<file path="config.mk">
export PLATFORM = asap7
export DESIGN_NAME = world_clock_timekeeper
export DESIGN_NICKNAME = d
export VERILOG_FILES = /design/src/rtl/world_clock_pkg.sv /design/src/rtl/world_clock_timekeeper_month_len.sv /design/src/rtl/world_clock_timekeeper.sv
export SDC_FILE = /design/constraint.sdc
export NUM_CORES = 1
export LEC_CHECK = 0
export BUFFER_PORTS_ARGS = -buffer_cell BUFx2_ASAP7_75t_R
export CELL_PAD_IN_SITES_DETAIL_PLACEMENT = 1
export CELL_PAD_IN_SITES_GLOBAL_PLACEMENT = 1
export CORE_UTILIZATION = 46
export CORNER = WC
export CTS_CLUSTER_SIZE = 24
export DETAILED_ROUTE_END_ITERATION = 12
export GPL_TIMING_DRIVEN = 0
export HOLD_SLACK_MARGIN = 2.0
export PLACE_DENSITY_LB_ADDON = 0.2
export SLEW_MARGIN = 40
export SYNTH_ARGS = -nofsm -noshare
export SYNTH_HDL_FRONTEND = slang
export SYNTH_SLANG_ARGS = --single-unit
</file>
<file path="constraint.sdc">
# times in ps, capacitances in fF
create_clock -name clk -period 790 [get_ports clk]
set_input_delay 118.5 -clock clk [delete_from_list [all_inputs] [get_ports clk]]
set_output_delay 118.5 -clock clk [all_outputs]
set_load 5 [all_outputs]
</file>
<file path="src/rtl/world_clock_pkg.sv">
// world_clock_pkg: field selectors, limits and reset values shared by the world clock core
package world_clock_pkg;
  typedef enum logic [2:0] {
    F_SEC, F_MIN, F_HOUR, F_DAY, F_MONTH, F_YEAR_1, F_YEAR_2, F_NONE
  } set_field_e;
  localparam logic [6:0] MAX_SEC = 7'd59;
  localparam logic [6:0] MAX_MIN = 7'd59;
  localparam logic [6:0] MAX_HOUR = 7'd23;
  localparam logic [6:0] MAX_MONTH = 7'd12;
  localparam logic [6:0] MAX_YEAR = 7'd99;
  localparam logic [6:0] RST_DAY = 7'd1;
  localparam logic [6:0] RST_MONTH = 7'd1;
  localparam logic [6:0] RST_YEAR_1 = 7'd20;
  localparam logic [6:0] RST_YEAR_2 = 7'd0;
endpackage

</file>
<file path="src/rtl/world_clock_timekeeper_month_len.sv">
// month_len: days in a month; February gets 29 in leap years when WORLD_CLOCK_LEAP_YEAR_EN is defined
module month_len
  import world_clock_pkg::*;
(
  input  logic [6:0] month,
  input  logic [6:0] year_1,
  input  logic [6:0] year_2,
  output logic [4:0] len
);
  logic leap;
`ifdef WORLD_CLOCK_LEAP_YEAR_EN
  assign leap = year_2 != 7'd0 ? year_2[1:0] == 2'd0 : year_1[1:0] == 2'd0;
`else
  logic unused_year;
  assign leap = 1'b0;
  assign unused_year = ^{year_1, year_2};
`endif
  assign len = month == 7'd2 ? (leap ? 5'd29 : 5'd28) :
               (month == 7'd4 || month == 7'd6 || month == 7'd9 || month == 7'd11) ? 5'd30 : 5'd31;
endmodule

</file>
<file path="src/rtl/world_clock_timekeeper.sv">
// world_clock_timekeeper: 1 Hz calendar, zone-2 hour and display phase; leap years via WORLD_CLOCK_LEAP_YEAR_EN
module world_clock_timekeeper
  import world_clock_pkg::*;
#(
  parameter int CLK_HZ = 100,
  parameter int TIME_SECS = 8,
  parameter int DATE_SECS = 2
) (
  input  logic       clk,
  input  logic       reset,
  input  logic       set_en,
  input  logic [2:0] set_field,
  input  logic [6:0] set_value,
  input  logic [4:0] zone_ofs,
  output logic [6:0] sec,
  output logic [6:0] min_1,
  output logic [6:0] hour_1,
  output logic [6:0] min_2,
  output logic [6:0] hour_2,
  output logic [6:0] day,
  output logic [6:0] month,
  output logic [6:0] year_1,
  output logic [6:0] year_2,
  output logic       show_time,
  output logic       sec_tick,
  output logic       set_err
);
  localparam int PW = $clog2(CLK_HZ);
  localparam int PH = TIME_SECS + DATE_SECS;
  localparam int HW = $clog2(PH + 1);
  logic [PW-1:0] pre;
  logic [HW-1:0] ph, ph_n;
  logic [4:0] len, len_new;
  logic [6:0] m_new, y1_new, y2_new;
  logic [7:0] zsum, zadj;
  logic tick, ok, zone_ok, c_s, c_m, c_h, c_d, c_mo, c_y2;
  set_field_e fld;
  assign fld = set_field_e'(set_field);
  month_len u_len (.month(month), .year_1(year_1), .year_2(year_2), .len(len));
  // length of the month the pending load would produce, for clamping day
  month_len u_len_new (.month(m_new), .year_1(y1_new), .year_2(y2_new), .len(len_new));
  always_comb begin
    tick = !set_en && pre == PW'(CLK_HZ - 1);
    c_s = sec == MAX_SEC;
    c_m = c_s && min_1 == MAX_MIN;
    c_h = c_m && hour_1 == MAX_HOUR;
    c_d = c_h && day >= {2'b0, len};
    c_mo = c_d && month == MAX_MONTH;
    c_y2 = c_mo && year_2 == MAX_YEAR;
    m_new = fld == F_MONTH ? set_value : month;
    y1_new = fld == F_YEAR_1 ? set_value : year_1;
    y2_new = fld == F_YEAR_2 ? set_value : year_2;
    ok = fld == F_SEC ? set_value <= MAX_SEC :
         fld == F_MIN ? set_value <= MAX_MIN :
         fld == F_HOUR ? set_value <= MAX_HOUR :
         fld == F_DAY ? set_value != 7'd0 && set_value <= {2'b0, len} :
         fld == F_MONTH ? set_value != 7'd0 && set_value <= MAX_MONTH :
         (fld == F_YEAR_1 || fld == F_YEAR_2) ? set_value <= MAX_YEAR : 1'b0;
    zone_ok = $signed(zone_ofs) >= -5'sd12 && $signed(zone_ofs) <= 5'sd14;
    // 8-bit wrap-around sum: bit 7 set means the raw result went negative
    zsum = {1'b0, hour_1} + (zone_ok ? {{3{zone_ofs[4]}}, zone_ofs} : 8'd0);
    zadj = zsum[7] ? zsum + 8'd24 : zsum >= 8'd24 ? zsum - 8'd24 : zsum;
    ph_n = ph == HW'(PH - 1) ? '0 : ph + 1'b1;
  end
  always_ff @(posedge clk) begin
    if (reset) begin
      pre <= '0;
      ph <= '0;
      sec <= '0;
      min_1 <= '0;
      hour_1 <= '0;
      min_2 <= '0;
      hour_2 <= '0;
      day <= RST_DAY;
      month <= RST_MONTH;
      year_1 <= RST_YEAR_1;
      year_2 <= RST_YEAR_2;
      show_time <= 1'b1;
      sec_tick <= 1'b0;
      set_err <= 1'b0;
    end else begin
      min_2 <= min_1;
      hour_2 <= zadj[6:0];
      sec_tick <= tick;
      set_err <= set_en && !ok;
      if (set_en) begin
        ph <= '0;
        show_time <= 1'b1;
        if (ok) begin
          if (fld == F_SEC) begin
            sec <= set_value;
            pre <= '0;
          end
          if (fld == F_MIN) min_1 <= set_value;
          if (fld == F_HOUR) hour_1 <= set_value;
          if (fld == F_DAY) day <= set_value;
          if (fld == F_MONTH) month <= set_value;
          if (fld == F_YEAR_1) year_1 <= set_value;
          if (fld == F_YEAR_2) year_2 <= set_value;
          if ((fld == F_MONTH || fld == F_YEAR_1 || fld == F_YEAR_2) && day > {2'b0, len_new})
            day <= {2'b0, len_new};
        end
      end else begin
        pre <= tick ? '0 : pre + 1'b1;
        if (sec_tick) begin
          ph <= ph_n;
          show_time <= ph_n < HW'(TIME_SECS);
        end
        if (tick) begin
          sec <= c_s ? 7'd0 : sec + 7'd1;
          if (c_s) min_1 <= c_m ? 7'd0 : min_1 + 7'd1;
          if (c_m) hour_1 <= c_h ? 7'd0 : hour_1 + 7'd1;
          if (c_h) day <= c_d ? 7'd1 : day + 7'd1;
          if (c_d) month <= c_mo ? 7'd1 : month + 7'd1;
          if (c_mo) year_2 <= c_y2 ? 7'd0 : year_2 + 7'd1;
          if (c_y2) year_1 <= year_1 == MAX_YEAR ? 7'd0 : year_1 + 7'd1;
        end
      end
    end
  end
endmodule
</file>
Yosys cells after proc, flatten, opt, wreduce, memory -nomap -nowiden --
Index checks and enable logic that the tools add are counted.
Cells by class: equal/unequal tests 31, order comparisons 11, muxes and demuxes 60, reduce and logical (&&, ||, !) cells 40, $add $sub $neg 12
Operator list (count):
- $mux 7 | 48
- $add 7x1->7 const B | 8
- $eq 7x4->1 const B | 5
- $eq 7x3->1 const B | 4
- $eq 7x7->1 const B | 3
- $reduce_and 4->1 | 5
- $eq 7x2->1 const B | 2
- $eq 7x6->1 const B | 2
- $reduce_bool 2->1 | 7
- $ne 2x1->1 const B | 6
- $logic_and 1x1->1 | 11
- $mux 5 | 2
- $eq 3x3->1 const B | 3
- $logic_or 1x1->1 | 9
- $add 7x8->8 | 1
- $ge 8x5->1 const B | 1
- $mux 1 | 8
- $mux 8 | 1
- $add 7x5->7 const B | 1
- $eq 7x5->1 const B | 1
- $ge 7x5->1 | 1
- $gt 7x5->1 | 1
- $le 7x4->1 const B | 1
- $le 7x5->1 | 1
- other kinds (19) | 22
Storage, ports and cells: output and inout port bits 66, word-level logic and storage cells 168, register bits after elaboration 77, input port bits 18

Longest topological paths before layout --
Gate-level depths: netlist of run 1.
depth after elaboration 14, gate-level depth with buffers 14

By module --
Synthesis of run 1 repeated with hierarchy kept, for this count alone.
Unflattened totals: cells, all modules 817, area, all modules 93.239 sq um
Modules (own cells, without submodules):
- world_clock_timekeeper | seq. area each 22.453 sq um, instances 1, cells each 793, area an instance 91.256 sq um
- month_len | seq. area each 0.000 sq um, instances 2, cells each 12, area an instance 0.991 sq um

Worst setup path after synthesis of run 1 --
No wires, ideal clock.
kind input -> register, start in zone_ofs[3], end reg hour_2[3], cell stages on the path 14, arrival 707.1 ps, slack 54.6 ps, buffers on the path 1, path through BUFx2 > INVx1 > AND3x1 > AO21x1 > OR3x1 > FAx1 > AND2x2 > MAJx2 > NAND2x1 > AND5x1 > OR3x1 > AND3x1 > AND4x1 > OA21x2
On the way: word-level cells in the longest chain between the ends 7, elaborated cells between the ends (all ways) 10
Ends and longest elaborated chain:
- from (decl) | line world_clock_timekeeper.sv:14 | input logic [4:0] zone_ofs,
- $ge 5x5->1 or $le 5x5->1 (tied branches) | line world_clock_timekeeper.sv:59 | zone_ok = $signed(zone_ofs) >= -5'sd12 && $signed(zone_ofs) <= 5'sd14;
- $logic_and 1x1->1 | line world_clock_timekeeper.sv:59
- $mux 8 * | line world_clock_timekeeper.sv:61 | zsum = {1'b0, hour_1} + (zone_ok ? {{3{zone_ofs[4]}}, zone_ofs} : 8'd0);
- $add 7x8->8 * | line world_clock_timekeeper.sv:61
- $sub 7x5->7 or $ge 8x5->1 (tied branches) | line world_clock_timekeeper.sv:62 | zadj = zsum[7] ? zsum + 8'd24 : zsum >= 8'd24 ? zsum - 8'd24 : zsum;
- $mux 7 | line world_clock_timekeeper.sv:62
- $mux 7 * | line world_clock_timekeeper.sv:62
- to (signal assigned) | line world_clock_timekeeper.sv:83 | hour_2 <= zadj[6:0];
- to (decl) | line world_clock_timekeeper.sv:19 | output logic [6:0] hour_2,
Mark *: on every way between the ends. The rest lies on a longest branch, timed or not. A chain may end at the register's enable or synchronous reset.

Final worst setup path of run 1 --
start in zone_ofs[4], end reg hour_2[3]
Same word-level chain as after synthesis.

==> results of run 1 <==
cell usage after synthesis, types with 2 or more instances:
cell type,count
OAI21x1,23
AO211x2,4
OA21x2,32
AO32x1,10
OR3x1,49
AOI211x1,5
OR5x1,11
AO221x1,17
OAI22x1,2
OA31x2,2
AO21x1,92
AOI221x1,2
OA211x2,27
NOR2x1,39
BUFx2,56
AO31x2,6
NAND2x2,2
XOR2x2,3
AND3x1,16
INVx1,94
BUFx6f,5
AND2x2,32
XNOR2x2,15
BUFx3,6
AOI21x1,38
DFFHQNx1,77
OR4x1,17
NAND3x1,3
BUFx4f,2
NAND2x1,53
INVx2,3
AOI22x1,2
OR2x2,20
AND4x1,11
AND5x1,4
per-layer routing:
metal / vias up / part of all wire (%) / track usage [%]
M7: - / 0 / 0
M6: 0 / 0 / 0
M5: 0 / 2.3 / 2.449
M4: 73 / 9.3 / 2.283
M3: 498 / 51 / 24.94
M2: 4297 / 37 / 26.31
M1: 2924 / - / -
cell type report:
class	count	area [sq um]
inverters	97	4.287
fillers	1458	91.15
clock buffers	13	1.983
well taps	102	2.974
multi-input cells	544	57.42
clock inverters	3	0.2479
plain buffers	69	5.570
repair buffers	79	5.759
flip-flops and latches	77	22.45
worst register-to-register path, stage delays in order, from the launching register on:
cell	delay [ps]
DFFHQNx1	118
OR3x1	70
OR2x2	45
OR3x1	58
OR3x1	50
OA21x2	39
BUFx6f	32
OR3x2	73
AO221x1	54
OA211x2	56
BUFx6f	28
cells by family (layout without fill, tap and decap cells):
family / Yosys count / count (layout) / share of synthesized area, %
XOR/XNOR: 18 / 18 / 3.217
AND/OR/NAND/NOR: 260 / 260 / 26.80
AO/OA/AOI/OAI: 264 / 264 / 33.60
buffers and inverters: 166 / 261 / 10.98
flip-flops: 77 / 77 / 25.02
adder cells (fa/ha/maj): 2 / 2 / 0.3737
how the worst max path moves through the flow:
stage | from | endpoint | slack, ps | cells past startpoint
global placement | zone_ofs[3] | hour_2[3] | 21 | 14
detailed placement | zone_ofs[3] | hour_2[3] | 5 | 14
floorplan | zone_ofs[3] | hour_2[3] | 55 | 14
global route | zone_ofs[4] | hour_2[3] | 84 | 14
CTS | zone_ofs[3] | hour_2[3] | 108 | 14
finish | zone_ofs[4] | hour_2[3] | 104 | 14
through the flow:
| stage | power (mW) | hold slack, ps |
|---|---|---|
| final | 0.2321 | 66.19 |
| after CTS | 0.2325 | 63.56 |
| after floorplan | 0.1476 | 83.87 |
| after global routing | 0.2380 | 62.57 |
| after detailed placement | 0.1597 | 88.71 |
| after global placement | 0.1586 | 87.41 |
cells in the final DEF, fill, tap and decap left out, types with 27 or more instances in the layout:
cell type  count
NOR2x1        39
AOI21x1       38
NAND2x1       53
INVx1         94
OR3x1         49
AO21x1        92
AND2x2        32
OA211x2       27
DFFHQNx1      77
OA21x2        32
BUFx2        136
power breakdown:
part	internal [mW]	total, mW	leakage (nW)	switching [mW]
Sequential	0.0943	0.0966	202	0.00213
Clock	0.0401	0.0758	41.4	0.0356
Combinational	0.0236	0.0597	1060	0.0350
Total	0.158	0.232	1300	0.0727
==> summary.txt, run 1 <==
outcome: finished clean
crit path DAT: 759 ps
postcts setup bufs: 0
gr usage total: 11.63%
DRC: 0
Antenna Violating Nets Remaining: 0
final hold vios: 0
DIE HEIGHT: 15.97 um
slew of the pin with the lowest slew margin: 135.6 ps
Design Area, Final: 100.7 sq um
static leakage: 1303 nW
largest cells by area after synthesis: DFFHQNx1 25%, AO21x1 9.0%, NAND2x1 5.2%
Final Critical Period: 685.9 ps
post-CTS sizing: 0
Yosys warning count: 1
DRT iter0 DRCs: 245
Initial Util: 46.77%
Core Util, Final: 52.49%
post-synth top area share: 25.02%
number of global-route vias before repair: 7367
Fmax: 1.458 GHz
dpl hpwl: 1.872 mm
Post-synth ARST share: 0%
area of the core: 191.8 sq um
Min-Delay Endpoint: ph[3]
final slew viol count: 0
Critical Path RT: 863 ps
routed length per placed instance: 2.532 um
first-pass GRT wire length: 3.857 mm
Startpoint Class: primary input
die area: 254.9 sq um
synthesis-to-finish area growth: 12.22%
WHS Path Cells: 3
Seq/Total Area, Yosys: 25.02%
worst clock skew: 7.755 ps
Routability Congestion: 0.5923
Buf/Inv on CP: 2
global route overflow: 0
pin count of the biggest net entering global routing: 14
root buffer cell: BUFx4
number of port buffers: 79
Max-Cap Viols: 0
final non-filler cell total: 984
Worst Slack Setup Final: 104.1 ps
Die Wd: 15.97 um
M4 routed WL: 232 um
Netlist cell types: 42
nets@finish: 896
R2R Path Start: hour_1[1]
Worst R2R End: year_1[6]
Clock Tree Buf Depth: 2
CP Max Fanout: 6
pre-CTS WS: 4.904 ps
critical path class: in -> reg
R2R cell count: 10
M2 WL: 919 um
critical hold path startpoint: reset
reg-to-reg setup timing slack: 168 ps
Post-Place Cells: 968
placed cell areas: 98.46 sq um
CTS tree: built
n_diodes: 0
DRT Pass-1 Iters: 7
DR WL M3: 1.280 mm
final-report setup violation count: 0
critical path's top delay family: simple AND/OR/NAND/NOR gates
Worst-path clk slew: 39 ps
Cell Area, Synth: 89.73 sq um
CP peak stage delay: 72 ps
RSZ-0062 raised after global routing: no
share of layout cells above drive strength 1: 35.71%
Yosys reg bits: 77
number of buffers created by CTS: 9
post-synth top area cell: DFFHQNx1
min-delay worst type: in -> reg
# rows: 51
Worst slew margin: 57.62%
Synthesized Nets: 806
Vias: 7792
DRT Wirelength: 2.491 mm
TritonCTS Sinks: 77
peak supply drop: 0.0008998 V
Clock H-tree levels: 3
critical path cell sequence: BUFx2, INVx1, AND3x1, AO21x1, OR3x1, FAx1, AND2x2, MAJx2, NAND2x1, AND5x1, OR3x1, AND3x1, AND4x1, OA21x2
worst skew pair latency: 97 ps
Final period util: 86.83%
setup_tns: 0 ps
instance count of the mapped netlist: 787
PD cells: 2305 mW/mm^2
# IOs: 84
post-synthesis area per instance: 0.1140 sq um
Post-CTS Hold Buffers: 0
CP max-delay cell: AND5x1
Post-synth top flop: DFFHQNx1
routed vias/inst: 7.919
CP Capture Type: flop
(Power assumes the default switching activity.)
==> inputs of run 2 (changes only) <==
--- a/config.mk
+++ b/config.mk
@@ -10,11 +10,12 @@
 export CELL_PAD_IN_SITES_GLOBAL_PLACEMENT = 1
 export CORE_UTILIZATION = 46
 export CORNER = WC
-export CTS_CLUSTER_SIZE = 24
+export CTS_CLUSTER_SIZE = 14
 export DETAILED_ROUTE_END_ITERATION = 12
 export GPL_TIMING_DRIVEN = 0
 export HOLD_SLACK_MARGIN = 2.0
 export PLACE_DENSITY_LB_ADDON = 0.2
+export RECOVER_POWER = 100
 export SLEW_MARGIN = 40
 export SYNTH_ARGS = -nofsm -noshare
 export SYNTH_HDL_FRONTEND = slang
==> run 2 against run 1 <==
  * Total power down 0.27%
  * Flip-flop and latch count stayed put
  * Setup slack worse by 1.1 ps
  * Worst hold slack got worse by 0.57 ps
  * Critical path depth unchanged
  * Sequential power about the same
  * Routed wire length decreased by 0.12%
  * Register-to-register slack worse by 33 ps
  * Non-clock buffer count is the same
  * First-iteration DRC count grew 7.8%
  * Critical path type unchanged
==> summary.txt, run 2 (synthesis gave the netlist of run 1 again) <==
outcome: finished clean
R2R cell count: 11 (+1)
DRC: 0 (unchanged)
die area: 254.9 sq um (unchanged)
# IOs: 84 (unchanged)
CP Max Fanout: 7 (+1)
setup_tns: 0 ps (unchanged)
number of global-route vias before repair: 7367 (unchanged)
Vias: 7784 (-0.10%)
Final period util: 86.97% (+0.14 points)
min-delay worst type: in -> reg
WHS Path Cells: 3 (unchanged)
static leakage: 1280 nW (-1.7%)
crit path DAT: 761 ps (+2 ps)
Die Wd: 15.97 um (unchanged)
sequential share of power: 41.7% (about the same)
pin count of the biggest net entering global routing: 14 (unchanged)
Int Power: 0.1576 mW (-0.30%)
nets@finish: 896 (unchanged)
Post-CTS Hold Buffers: 0 (unchanged)
final hold vios: 0 (unchanged)
critical hold path startpoint: reset
DRT Pass-1 Iters: 4 (-3)
CTS tree: built
critical path class: in -> reg
reg-to-reg setup timing slack: 135 ps (-33 ps)
RSZ-0062 raised after global routing: no
first-pass GRT wire length: 3.857 mm (unchanged)
n_diodes: 0 (unchanged)
Min-Delay Endpoint: ph[3]
share of layout cells above drive strength 1: 35.15% (-0.57 points)
global route overflow: 0 (unchanged)
CP Capture Type: flop
Critical Path RT: 864 ps (about the same)
synthesis-to-finish area growth: 11.51%
Fmax: 1.456 GHz (-0.16%)
Startpoint Class: primary input
DRT Wirelength: 2.488 mm (-0.12%)
most common cell after layout, fill and taps aside: BUFx2
root buffer cell: BUFx4
TritonCTS Sinks: 77 (unchanged)
# rows: 51 (unchanged)
Final Critical Period: 687.0 ps (+1.099 ps)
most frequent cells in the layout: 147 x BUFx2, 96 x INVx1, 92 x AO21x1, 77 x DFFHQNx1, 55 x NAND2x1
R2R Path Start: hour_1[0]
final slew viol count: 0 (unchanged)
number of port buffers: 79 (unchanged)
post-CTS sizing: 0 (unchanged)
Initial Util: 46.77% (unchanged)
slew of the pin with the lowest slew margin: 133.1 ps (-2.516 ps)
Core Util, Final: 52.15% (-0.33 points)
PD cells: 2314 mW/mm^2 (+0.37%)
Sw Share: 31.37% (about the same)
critical path cell sequence: BUFx2, INVx1, AND3x1, AO21x1, OR3x1, FAx1, AND2x2, MAJx2, NAND2x1, AND5x1, OR3x1, AND3x1, AND4x1, OA21x2
peak supply drop: 0.0008966 V (-0.35%)
gr usage total: 11.63% (unchanged)
final-report setup violation count: 0 (unchanged)
Clock H-tree levels: 3 (unchanged)
Worst-path clk slew: 39 ps (about the same)
dpl hpwl: 1.872 mm (unchanged)
worst skew pair latency: 96 ps (about the same)
Max-Cap Viols: 0 (unchanged)
FILL cells: 1460 (+0.14%)
sw power: 0.07261 mW (-0.17%)
Antenna Violating Nets Remaining: 0 (unchanged)
Post-Place Cells: 968 (unchanged)
Clock Tree Buf Depth: 2 (unchanged)
worst clock skew: 6.843 ps (-0.9117 ps)
area of the core: 191.8 sq um (unchanged)
CP peak stage delay: 72 ps (about the same)
number of buffers created by CTS: 9 (unchanged)
routed length per placed instance: 2.528 um (-0.12%)
DIE HEIGHT: 15.97 um (unchanged)
Gate power share: 25.5% (-0.2 points)
final non-filler cell total: 984 (unchanged)
Routability Congestion: 0.5923 (unchanged)
routed vias/inst: 7.911 (-0.10%)
Worst slew margin: 58.41% (+0.79 points)
DRT iter0 DRCs: 264 (+7.8%)
CP max-delay cell: AND5x1
Worst R2R End: year_1[6]
Clk pwr share: 32.8% (about the same)
postcts setup bufs: 0 (unchanged)
==> run 2: cell count changes in the layout (fill, tap and decap cells not counted) <==
cell | previous run | this run
INVx1 | 94 | 96
BUFx2 | 136 | 147
BUFx4f | 3 | 2
NAND2x1 | 53 | 55
BUFx3 | 6 | 1
INVx2 | 3 | 1
NAND2x2 | 2 | 0
OR3x1 | 49 | 50
BUFx6f | 5 | 0
OR3x2 | 1 | 0
==> run 2: cell type report <==
| cell class | count | area (sq um) | area share [%] |
|---|---|---|---|
| Buffer | 69 | 5.088 | 5.086 |
| Clock buffer | 13 | 1.983 | 1.982 |
| Clock inverter | 3 | 0.2479 | 0.2477 |
| Inverter | 97 | 4.257 | 4.255 |
| Multi-Input combinational cell | 544 | 57.28 | 57.26 |
| Sequential cell | 77 | 22.45 | 22.44 |
| Tap cell | 102 | 2.974 | 2.973 |
| Timing Repair Buffer | 79 | 5.759 | 5.756 |
==> run 2: per-stage QoR <==
stage / total power [mW] / worst slack, ps / hold WS (ps) / area [sq um]
2_1_floorplan: 0.1476 / 54.57 / 83.87 / 89.73
3_5_place_dp: 0.1597 / 4.904 / 88.71 / 98.46
4_1_cts: 0.2325 / 107.5 / 63.56 / 100.7
6_report: 0.2315 / 103.0 / 65.62 / 100.0
3_3_place_gp: 0.1586 / 21.00 / 87.41 / 98.46
5_1_grt: 0.2374 / 84.16 / 62.57 / 100.0
==> run 2: critical path, delay by kind of cell <==
kind                       cells  cell delay (ps)
buffers and inverters          2               81
adders and majority gates      2               94
and+or+nand+nor                8              395
AOI/OAI and AO/OA              2               70
==> run 2: per-layer routing <==
metal,vias up,wire (um),part of all wire (%),GRT usage [%]
M7,-,0,0,0
M6,0,1,0.040,0
M5,2,57,2.3,2.449
M4,75,246,9.9,2.283
M3,504,1270,51,24.94
M2,4279,910,37,26.31
M1,2924,-,-,-
==> run 2: worst max path at each step <==
stage               slack [ps]   startpoint   endpoint
floorplan                   55  zone_ofs[3]  hour_2[3]
global placement            21  zone_ofs[3]  hour_2[3]
detailed placement           5  zone_ofs[3]  hour_2[3]
CTS                        108  zone_ofs[3]  hour_2[3]
global route                84  zone_ofs[4]  hour_2[3]
finish                     103  zone_ofs[3]  hour_2[3]
==> run 2: power groups by stage <==
| stage | sequential, mW | combinational, mW | clock (mW) |
|---|---|---|---|
| detailed placement | 0.100 | 0.0592 | 0 |
| finish | 0.0966 | 0.0589 | 0.0759 |
| global placement | 0.100 | 0.0582 | 0 |
| global route | 0.0967 | 0.0614 | 0.0793 |
| floorplan | 0.100 | 0.0475 | 0 |
| CTS | 0.0966 | 0.0594 | 0.0765 |
